## src/rtl/sprite_blitter.sv

```systemverilog
// sprite_blitter: XOR sprite blitter for a 64x32 1bpp framebuffer (8 bytes per row).
// Commands: NOP, CLEAR (zero all 256 bytes), DRAW (fetch up to 15 sprite rows
// from memory and XOR them into the framebuffer, flagging pixel collisions).
// Build option: define SPRITE_BLITTER_CLIP_EN to discard pixels beyond the
// right/bottom screen edges instead of wrapping them around.
//
// state   | meaning
// IDLE    | ready, waiting for a command strobe
// CLEAR   | writing 0x00 to framebuffer bytes 0..255
// FETCH   | requesting sprite row from memory, waiting for ack
// RD_L    | presenting left framebuffer byte address
// WR_L    | writing left byte (old XOR sprite>>s)
// RD_R    | presenting right framebuffer byte address
// WR_R    | writing right byte (old XOR sprite<<(8-s))
// DONE    | one-cycle completion, back to IDLE
module sprite_blitter (
  input  logic        clk,
  input  logic        rst_n,
  input  logic [3:0]  gpu_cmd,
  input  logic [15:0] gpu_draw_offset,
  input  logic [7:0]  gpu_draw_x,
  input  logic [7:0]  gpu_draw_y,
  input  logic [7:0]  gpu_draw_length,
  input  logic        gpu_cmd_submitted,
  output logic        gpu_ready,
  output logic        gpu_collision,
  output logic        mem_read,
  output logic [11:0] mem_read_addr,
  input  logic [7:0]  mem_read_data,
  input  logic        mem_read_ack,
  output logic [7:0]  fb_addr,
  input  logic [7:0]  fb_rd_data,
  output logic        fb_wr,
  output logic [7:0]  fb_wr_data
);

  typedef enum logic [2:0] {
    S_IDLE, S_CLEAR, S_FETCH, S_RD_L, S_WR_L, S_RD_R, S_WR_R, S_DONE
  } state_t;

  state_t      state;
  logic [11:0] offset_q;
  logic [5:0]  x0_q;
  logic [4:0]  y0_q;
  logic [3:0]  nrows_q;
  logic [3:0]  row_q;
  logic [7:0]  sprite_q;

  logic [15:0] pat_w;
  logic [7:0]  pat_cur;
  logic [3:0]  row_nx;
  logic [4:0]  yr;
  logic [2:0]  col_l;
  logic [2:0]  col_r;
  logic        skip_r;
  logic        row_last;
  logic [3:0]  len_clamp;
  logic        unused_bits;

  // Sprite byte split across two framebuffer bytes: upper half goes left, lower half right.
  assign pat_w     = {sprite_q, 8'h00} >> x0_q[2:0];
  assign pat_cur   = (state == S_WR_R) ? pat_w[7:0] : pat_w[15:8];
  assign row_nx    = row_q + 4'd1;
  assign yr        = y0_q + {1'b0, row_q};
  assign col_l     = x0_q[5:3];
  assign col_r     = col_l + 3'd1;
  assign len_clamp = (gpu_draw_length > 8'd15) ? 4'd15 : gpu_draw_length[3:0];
  assign unused_bits = ^{gpu_draw_offset[15:12], gpu_draw_x[7:6], gpu_draw_y[7:5]};

`ifdef SPRITE_BLITTER_CLIP_EN
  logic [5:0] y_nx_ext;
  assign y_nx_ext = {1'b0, y0_q} + {2'b00, row_nx};
  assign skip_r   = (x0_q[2:0] == 3'd0) || (col_l == 3'd7);
  assign row_last = (row_nx == nrows_q) || y_nx_ext[5];
`else
  assign skip_r   = (x0_q[2:0] == 3'd0);
  assign row_last = (row_nx == nrows_q);
`endif

  // Write strobe and data decode straight from state; read data arrives during WR_x.
  assign fb_wr      = (state == S_CLEAR) || (state == S_WR_L) || (state == S_WR_R);
  assign fb_wr_data = ((state == S_WR_L) || (state == S_WR_R)) ? (fb_rd_data ^ pat_cur) : 8'h00;

  // Command sequencer with registered handshake, memory and address outputs.
  always_ff @(posedge clk or negedge rst_n) begin
    if (!rst_n) begin
      state         <= S_IDLE;
      gpu_ready     <= 1'b1;
      gpu_collision <= 1'b0;
      mem_read      <= 1'b0;
      mem_read_addr <= 12'h000;
      fb_addr       <= 8'h00;
      offset_q      <= 12'h000;
      x0_q          <= 6'd0;
      y0_q          <= 5'd0;
      nrows_q       <= 4'd0;
      row_q         <= 4'd0;
      sprite_q      <= 8'h00;
    end else begin
      case (state)
        S_IDLE: begin
          if (gpu_cmd_submitted) begin
            gpu_ready <= 1'b0;
            case (gpu_cmd)
              4'd1: begin
                fb_addr <= 8'h00;
                state   <= S_CLEAR;
              end
              4'd2: begin
                offset_q      <= gpu_draw_offset[11:0];
                x0_q          <= gpu_draw_x[5:0];
                y0_q          <= gpu_draw_y[4:0];
                nrows_q       <= len_clamp;
                row_q         <= 4'd0;
                gpu_collision <= 1'b0;
                mem_read      <= 1'b0;
                mem_read_addr <= gpu_draw_offset[11:0];
                state         <= (len_clamp == 4'd0) ? S_DONE : S_FETCH;
              end
              default: state <= S_DONE;
            endcase
          end
        end
        S_CLEAR: begin
          fb_addr <= fb_addr + 8'd1;
          if (fb_addr == 8'hFF) begin
            gpu_collision <= 1'b0;
            state         <= S_DONE;
          end
        end
        S_FETCH: begin
          // First entry raises the request; later rows arrive with it already raised.
          if (!mem_read) begin
            mem_read <= 1'b1;
          end else if (mem_read_ack) begin
            sprite_q <= mem_read_data;
            mem_read <= 1'b0;
            fb_addr  <= {yr, col_l};
            state    <= S_RD_L;
          end
        end
        S_RD_L: state <= S_WR_L;
        S_RD_R: state <= S_WR_R;
        S_WR_L, S_WR_R: begin
          if ((fb_rd_data & pat_cur) != 8'h00) gpu_collision <= 1'b1;
          if ((state == S_WR_L) && !skip_r) begin
            fb_addr <= {yr, col_r};
            state   <= S_RD_R;
          end else begin
            row_q <= row_nx;
            if (row_last) begin
              state <= S_DONE;
            end else begin
              mem_read      <= 1'b1;
              mem_read_addr <= offset_q + {8'h00, row_nx};
              state         <= S_FETCH;
            end
          end
        end
        S_DONE: begin
          gpu_ready <= 1'b1;
          state     <= S_IDLE;
        end
        default: state <= S_IDLE;
      endcase
    end
  end

endmodule

```

## config.mk

```make
export PLATFORM = asap7
export DESIGN_NAME = sprite_blitter
export DESIGN_NICKNAME = d
export VERILOG_FILES = /design/src/rtl/sprite_blitter.sv
export SDC_FILE = /design/constraint.sdc
export NUM_CORES = 1
export LEC_CHECK = 0
export BUFFER_PORTS_ARGS = -buffer_cell BUFx2_ASAP7_75t_R
export CAP_MARGIN = 15
export CELL_PAD_IN_SITES_DETAIL_PLACEMENT = 2
export CELL_PAD_IN_SITES_GLOBAL_PLACEMENT = 2
export CORE_MARGIN = 1
export CORE_UTILIZATION = 35
export CORNER = TC
export CTS_BUF_LIST = BUFx4_ASAP7_75t_R BUFx8_ASAP7_75t_R
export CTS_CLUSTER_SIZE = 8
export DETAILED_ROUTE_END_ITERATION = 8
export PLACE_DENSITY = 0.82
export SYNTH_ARGS = -nofsm -noshare
export SYNTH_HDL_FRONTEND = slang
export SYNTH_SLANG_ARGS = --single-unit
```

## constraint.sdc

```tcl
# times in ps, capacitances in fF
create_clock -name clk -period 510 [get_ports clk]
set_input_delay 76.5 -clock clk [delete_from_list [all_inputs] [get_ports clk]]
set_output_delay 76.5 -clock clk [all_outputs]
set_load 1 [all_outputs]
```

After elaboration in Yosys (flattened, before gate mapping)
Cells that the tools add are included.

Equality and inequality tests: 21. Shift operators: 1. Reduce and logical (&&, ||, !) cells: 24. Multiplexer cells: 39. Magnitude comparators: 1. Bitwise gates (word level): 2. Add/subtract/negate cells: 5.

Operator list (number): 2-to-1 mux 8 bit (7); 2-to-1 mux 12 bit (4); one-hot mux 8 bit (4 select lines) (1); one-hot mux 12 bit (2 select lines) (1); 2-to-1 mux 3 bit (7); one-hot mux 3 bit (7 select lines) (1); 2-to-1 mux 4 bit (4); >> shifter 16 x 3 -> 16 bit (1); AND reduction 5 bit (3); inequality test 2 bit, second input constant (7); adder 12 x 4 -> 12 bit (1); equality test 3 bit, second input constant (4); 2-to-1 mux 1 bit (9); adder 8 x 1 -> 8 bit, second input constant (1); bitwise AND 8 bit (1); equality test 8 bit, second input constant (1); > comparator 8 x 4 -> 1 bit, second input constant (1); one-hot mux 4 bit (2 select lines) (1); AND reduction 4 bit (2); nonzero test 8 bit (1); bitwise XOR 8 bit (1); equality test 3 x 2 -> 1 bit, second input constant (2); zero test 3 bit (2); inequality test 2 x 1 -> 1 bit, second input constant (3); other kinds (21) (27).

Register bits: 65. Output and inout port bits: 32.

Depth between registers and ports, before layout
Gate-level depths: netlist of run 1.

Depth in word-level cells: 7. Mapped depth: 11. Gate-level depth less buffers: 11.

Worst setup path before layout of run 1
Ideal clock, no wire load.

Path type: flip-flop to flip-flop. Start: register row_q[1]. End: register mem_read_addr[11]. Library setup time: 18.8 ps. Slack: 109.7 ps. Arrival time: 381.6 ps. Stages on the path, launching flop included: 11. Cell sequence: DFFASRHQNx1 > XNOR2x2 > FAx1 > INVx1 > FAx1 > INVx1 > MAJx2 > OR5x1 > XOR2x2 > AO21x1 > OA21x2.

Longest elaborated chain between the ends: 5. Elaborated cells between the ends (all ways): 8. Classes of those cells: add/sub: 2; eq/ne: 2; mux: 3; reduce/logical: 1.

RTL lines: start, declared (line 46) `logic [3:0] row_q;`; start signal, assigned (line 150) `row_q <= row_nx;`; adder 4 x 1 -> 4 bit (*) (line 63) `assign row_nx = row_q + 4'd1;`; adder 12 x 4 -> 12 bit (line 155) `mem_read_addr <= offset_q + {8'h00, row_nx};`; 2-to-1 mux 12 bit (line 151) `if (row_last) begin`; 2-to-1 mux 12 bit (line 146) `if ((state == S_WR_L) && !skip_r) begin`; one-hot mux 12 bit (2 select lines) (line 100) `case (state)`; end signal, assigned (line 117) `mem_read_addr <= gpu_draw_offset[11:0];`; end signal, assigned (line 155); end, declared (line 28) `output logic [11:0] mem_read_addr,`.

Every way passes the cells marked *; elsewhere a longest branch is shown, timed or not. The select of a mux whose other input is x is not followed. A chain may end at the register's enable or synchronous reset.

Final worst setup path of run 1
Start: register x0_q[2]. End: output fb_wr_data[4].

Longest elaborated chain between the ends: 4.

RTL lines: start, declared (line 43) `logic [5:0] x0_q;`; start signal, assigned (line 111) `x0_q <= gpu_draw_x[5:0];`; >> shifter 16 x 3 -> 16 bit (line 61) `assign pat_w = {sprite_q, 8'h00} >> x0_q[2:0];`; 2-to-1 mux 8 bit (line 62) `assign pat_cur = (state == S_WR_R) ? pat_w[7:0] : pat_w[15:8];`; bitwise XOR 8 bit (line 82) `assign fb_wr_data = ((state == S_WR_L) || (state == S_WR_R)) ? (fb_rd_data ^ pat_cur) : 8'h00;`; 2-to-1 mux 8 bit (line 82); end, declared (line 34) `output logic [7:0] fb_wr_data`.

Every way passes these cells.

==> results of run 1 <==
==> synthesized netlist by cell type (all sizes together) (7+ instances only) <==
master,number
AND4,9
AO32,7
NOR2,27
XOR2,9
XNOR2,14
AND3,28
AND2,23
OR4,9
NAND2,31
AOI21,7
OAI21,11
AO22,8
OR2,10
AO21,60
OR3,23
OA211,15
INV,56
BUF,29
OA21,44
DFFASRHQN,65
==> sequential cells by signal, indices dropped and copies added, names as in the netlist <==
| signal | flops |
|---|---|
| mem_read_addr | 12 |
| offset_q | 12 |
| fb_addr | 8 |
| sprite_q | 8 |
| x0_q | 6 |
| y0_q | 5 |
| nrows_q | 4 |
| row_q | 4 |
| state | 3 |
| gpu_collision | 1 |
| gpu_ready | 1 |
| mem_read | 1 |
==> through the flow <==
step           power (W)  util, %  instances  cell area, µm²
2_1_floorplan   0.000926        -        579            70.8
3_3_place_gp     0.00101     40.9        746            78.1
3_5_place_dp     0.00103     40.9        746            78.1
4_1_cts          0.00113     41.7        761            79.7
5_1_grt          0.00117     41.7        761            79.7
6_report         0.00113     41.7        761            79.7
==> path summary, 6_finish.rpt <==
kind / slack, ps / from / endpoint / cells after the start
setup / recovery: 24 / x0_q[2] / fb_wr_data[4] / 7
hold / removal: 30 / rst_n / mem_read_addr[10] / 1
setup reg to reg: 66 / state[1] / mem_read_addr[5] / 7
hold reg to reg: 62 / gpu_ready / gpu_ready / 1
max in group asynchronous: 354 / rst_n / fb_addr[5] / 2
min in group clk: 32 / gpu_draw_y[3] / y0_q[3] / 2
==> where the power goes <==
part	internal, W	switching, W	total, W	leakage, nW
Clock	0.0000498	0.0000537	0.000104	1.85
Sequential	0.000242	0.0000790	0.000321	11.8
Combinational	0.000373	0.000329	0.000703	40.9
==> worst reg2reg max path, stage delays in order, from the launching register on <==
cell and delay, ps:
DFFASRHQNx1 93, INVx1 59, OR3x1 63, NAND2x1 50
NAND2x2 46, NAND2x1 66, AO21x1 30, OA21x2 21
==> metal layers <==
layer  wire [µm]  share of wire [%]  global-route usage (%)
M4           133                7.8                    2.15
M7             0                  0                       0
M6             0                  0                       0
M5            65                3.8                    2.79
M2           646                 38                    18.2
M3           851                 50                    17.8
==> logic make-up (layout without fill, tap and decap cells) <==
kind of cell             after synthesis  in the layout  synth area share (%)
AO/OA/AOI/OAI                        167            167                  26.5
flip-flops                            65             65                  36.3
AND/OR/NAND/NOR                      166            166                  22.2
XOR/XNOR                              23             23                  5.49
buffers and inverters                 85            165                  7.44
other                                  1             65                0.0644
adder cells (fa/ha/maj)                8              8                  1.97
==> cell type report <==
class                           instances  area [µm²]
Tap cell                              102        2.97
Inverter                               56        2.48
Fill cell                            1231         111
Sequential cell                        65        24.6
Clock buffer                           12        1.37
Timing Repair Buffer                   94        6.97
Multi-Input combinational cell        364        38.2
Clock inverter                          3       0.190
Tie cell                               65        2.84
==> impl_metrics.json, run 1 <==
{
  "synth_top_area_share_pct": 36.3,
  "std_cell_rows": 51,
  "min_path_type": "in2async",
  "core_area_um2": 191,
  "dp_slack_ps": 72.5,
  "grt_pass1_wl_mm": 2.68,
  "period_minus_slack_ps": 486,
  "ys_types": 38,
  "timing.final.crit_share_pct": 95.4,
  "dpl.hpwl_mm": 1.33,
  "synth_area_um2": 68.0,
  "max_slew.worst_pin.slew_ps": 164,
  "cp.arrival_ps": 410,
  "dr.pass1.iters": 4,
  "cts_tree": "built",
  "crit_path_end_kind": "output port",
  "htreeDepth": 3,
  "ioPinCount": 96,
  "cts_buffers": 9,
  "ys_warn_count": 1,
  "clockBufferDepth": 2,
  "io_buffers": 86,
  "antenna_cells": 0,
  "path_clk_slew_ps": 21,
  "rsz0062_at_grt": "no",
  "clock.fmax_mhz": 2060,
  "drv_slew": 0,
  "fin_hold_ws_ps": 30.3,
  "die_x_um": 15.9,
  "p_per_area_nw_per_um2": 14100,
  "synth.largest_area_cell": "DFFASRHQNx1",
  "drt_iter0_markers": 79,
  "vias": 5275,
  "fin_tns_setup_ps": 0,
  "startpoint_type": "flip-flop",
  "cpMaxStageDelayCell": "DFFASRHQNx1",
  "clk_latency_ps": 63,
  "crit_chain": "INVx1 -> AND3x1 -> AO32x1 -> AO21x1 -> XOR2x2 -> AND2x2 -> BUFx2",
  "cts.sink_count": 65,
  "overflow": 0,
  "syn_inst": 515,
  "start_util_pct": 35.6,
  "wl_per_cell_um": 2.23,
  "relSlewSlack_pct": 48.8,
  "worstPathMaxFanout": 16,
  "async_flop_share_pct": 100,
  "maxCapViolCount": 0,
  "ys_ff_latch": 65,
  "synth_ff_type": "DFFASRHQNx1",
  "cts_root_buf": "BUFx4",
  "drt-total-wl_mm": 1.70,
  "ant_nets": 0,
  "die_area_um2": 254,
  "die_y_um": 15.9,
  "setup_slack_ps": 23.6,
  "place.gp.congestion": 0.562,
  "syn_avg_cell_area_um2": 0.132,
  "grt_pass1_vias": 5354,
  "synth_seq_area_share_pct": 36.3,
  "cp_num_buf_inv": 2,
  "final_cell_mix": "BUFx2 (86), DFFASRHQNx1 (65), TIEHIx1 (65)",
  "hold_buffers": 0,
  "clock-skew-final_ps": 3.62,
  "crit_required_ps": 434,
  "cts_post_setup_buffers_inserted": 0,
  "area_delta_synth_final_pct": 17.3,
  "grt_use_total_pct": 8.42,
  "setup_viol": 0,
  "crit_type": "reg2out",
  "cts_resized": 0,
  "viasPerCell": 6.93,
  "drc_errors": 0,
  "layout-drive-gt1-share_pct": 35.2,
  "grt_max_degree": 37,
  "final_nets": 723,
  "layout_commonest_cell": "BUFx2",
  "final-hold-violation-count": 0,
  "p_leak_nw": 54.5,
  "status": "complete, no violations",
  "ir_worst_vdd_mv": 2.62,
  "synthTopCellsByArea": "DFFASRHQNx1 (36%), AO21x1 (7.7%), OA21x2 (6.6%)",
  "max_stage_delay_ps": 112,
  "crit_family": "flip-flops"
}
No activity file was read; power rests on OpenSTA's default activity.
==> inputs of run 2 (changes only) <==
--- a/config.mk
+++ b/config.mk
@@ -10,12 +10,13 @@
 export CELL_PAD_IN_SITES_DETAIL_PLACEMENT = 2
 export CELL_PAD_IN_SITES_GLOBAL_PLACEMENT = 2
 export CORE_MARGIN = 1
-export CORE_UTILIZATION = 35
+export CORE_UTILIZATION = 34
 export CORNER = TC
 export CTS_BUF_LIST = BUFx4_ASAP7_75t_R BUFx8_ASAP7_75t_R
 export CTS_CLUSTER_SIZE = 8
 export DETAILED_ROUTE_END_ITERATION = 8
-export PLACE_DENSITY = 0.82
+export PLACE_DENSITY = 0.83
+export RECOVER_POWER = 25
 export SYNTH_ARGS = -nofsm -noshare
 export SYNTH_HDL_FRONTEND = slang
 export SYNTH_SLANG_ARGS = --single-unit
==> constraint.sdc (replaced) <==
# times in ps, capacitances in fF
create_clock -name clk -period 390 [get_ports clk]
set_input_delay 58.5 -clock clk [delete_from_list [all_inputs] [get_ports clk]]
set_output_delay 58.5 -clock clk [all_outputs]
set_load 10 [all_outputs]
==> run 2 against run 1 <==
Flip-flop and latch count is the same. Clock power up 35%. Hold slack got worse by 19 ps. Critical endpoint is now fb_wr_data[6]. The run now ends with setup timing unresolved. Utilization rose by 1.3 points.
==> impl_metrics.json, run 2 (same netlist as run 1, synthesis figures left out) <==
{
  "ant_nets": 0,
  "status": "finished with violations",
  "switching_share_pct": 44.7,
  "crit_family": "compound AO/OA/AOI/OAI gates",
  "p_leak_nw": 64.8,
  "grt_use_total_pct": 8.39,
  "power.switching_w": 0.000781,
  "viasPerCell": 6.88,
  "stdcell_count": 803,
  "layout-drive-gt1-share_pct": 40.2,
  "cts_tree": "built",
  "max_slew.worst_pin.slew_ps": 213,
  "dpl.hpwl_mm": 1.35,
  "cts.sink_count": 65,
  "area_delta_synth_final_pct": 25.1,
  "die_area_um2": 260,
  "die_y_um": 16.1,
  "final-hold-violation-count": 0,
  "crit_chain": "BUFx3 -> NAND2x1 -> OA211x2 -> AO21x1 -> AO22x2 -> XOR2x2 -> AND2x4 -> BUFx12f",
  "core_area_um2": 198,
  "start_util_pct": 34.3,
  "antenna_cells": 0,
  "drc_errors": 0,
  "htreeDepth": 3,
  "combPwrFrac_pct": 68.8,
  "r2r_cells": 11,
  "io_buffers": 86,
  "setup_viol": 8,
  "die_x_um": 16.1,
  "dp.cells": 767,
  "grt_pass1_wl_mm": 2.83,
  "final_util_pct": 43.0,
  "min_path_type": "in2async",
  "layout_commonest_cell": "BUFx2",
  "ioPinCount": 96,
  "cpMaxStageDelayCell": "DFFASRHQNx1",
  "max_stage_delay_ps": 81,
  "n_fill_cell": 1259,
  "final_nets": 763,
  "timing.final.crit_share_pct": 108,
  "crit_type": "reg2out",
  "clk_latency_ps": 63,
  "clockBufferDepth": 2,
  "worstPathMaxFanout": 6,
  "drt-total-wl_mm": 1.78,
  "hold_buffers": 0,
  "violations": "setup timing",
  "pwr-share-clk_pct": 8.0,
  "cts_buffers": 9,
  "ir_worst_vdd_mv": 3.77,
  "maxCapViolCount": 0,
  "drv_slew": 0,
  "path_depth": 8,
  "final_cell_mix": "BUFx2 (79), DFFASRHQNx1 (65), TIEHIx1 (65)",
  "crit_path_end_kind": "output port",
  "placed_area_um2": 80.0,
  "cts_root_buf": "BUFx4",
  "drt_iter0_markers": 109,
  "dr.pass1.iters": 4,
  "place.gp.congestion": 0.574,
  "startpoint_type": "flip-flop",
  "relSlewSlack_pct": 33.4,
  "setup_slack_ps": -32.0,
  "grt_max_degree": 41,
  "p_int_w": 0.000965,
  "overflow": 0,
  "cp.arrival_ps": 363,
  "rsz0062_at_grt": "yes",
  "wl_per_cell_um": 2.22,
  "std_cell_rows": 52,
  "top_regs": "mem_read_addr: 12 flops, offset_q: 12 flops",
  "fin_tns_setup_ps": -193,
  "clock-skew-final_ps": 3.84,
  "p_per_area_nw_per_um2": 20500,
  "cp_num_buf_inv": 2,
  "period_minus_slack_ps": 422,
  "path_clk_slew_ps": 22,
  "fin_area_um2": 85.0,
  "clock.fmax_mhz": 2370,
  "vias": 5526,
  "crit_required_ps": 332,
  "grt_pass1_vias": 5641,
  "pwr-share-seq_pct": 23.1
}
run 2: cell types whose count changed in the layout (fill, tap and decap cells not counted), sizes merged:
| cell | delta |
|---|---|
| BUF | +40 |
run 2: area by class of cell:
class	count	area [µm²]	share of cell area, %
clock buffers	12	1.44	1.70
well taps	104	3.03	3.57
repair buffers	134	11.6	13.7
tie cells	65	2.84	3.34
flip-flops and latches	65	24.6	29.0
clock inverters	3	0.175	0.206
inverters	56	2.52	2.97
multi-input cells	364	38.8	45.6
run 2: power groups by stage:
| stage | combinational (W) | sequential [W] | clock (W) |
|---|---|---|---|
| after floorplan | 0.000956 | 0.000398 | 0 |
| after CTS | 0.00117 | 0.000403 | 0.000142 |
| after global placement | 0.00110 | 0.000407 | 0 |
| final | 0.00120 | 0.000404 | 0.000140 |
| after detailed placement | 0.00112 | 0.000411 | 0 |
| after global routing | 0.00125 | 0.000411 | 0.000149 |
run 2: worst paths after layout:
path	startpoint	slack (ps)	end
worst max-delay path	x0_q[0]	-32	fb_wr_data[6]
worst min register to register	row_q[2]	61	row_q[2]
worst max register to register	row_q[0]	11	mem_read_addr[11]
min in group clk	gpu_draw_y[2]	14	y0_q[2]
worst min-delay path	rst_n	11	offset_q[2]
max in group asynchronous	rst_n	230	sprite_q[7]
run 2: timing repair:
action                     4_1_cts  5_1_grt
cloned                           1        0
pin swaps                       11       21
setup buffers                   13        7
gates resized for setup         31       12
setup endpoints to repair       12       14
run 2: per-stage QoR:
step	hold slack (ps)	power [W]	setup WS, ps
global route	8.45	0.00181	-42.6
CTS	11.3	0.00171	-32.6
floorplan	31.8	0.00135	-3.21
finish	11.0	0.00175	-32.0
global placement	61.8	0.00150	5.13
detailed placement	61.8	0.00153	2.10
run 2: metal layers:
layer  routed length, µm  track usage, %  vias to the layer above
M1                     -               -                     2073
M2                   688            18.0                     3150
M3                   932            18.3                      246
M4                   111            2.07                       57
M5                    46            2.24                        0
M6                     0               0                        0
M7                     0               0                        -
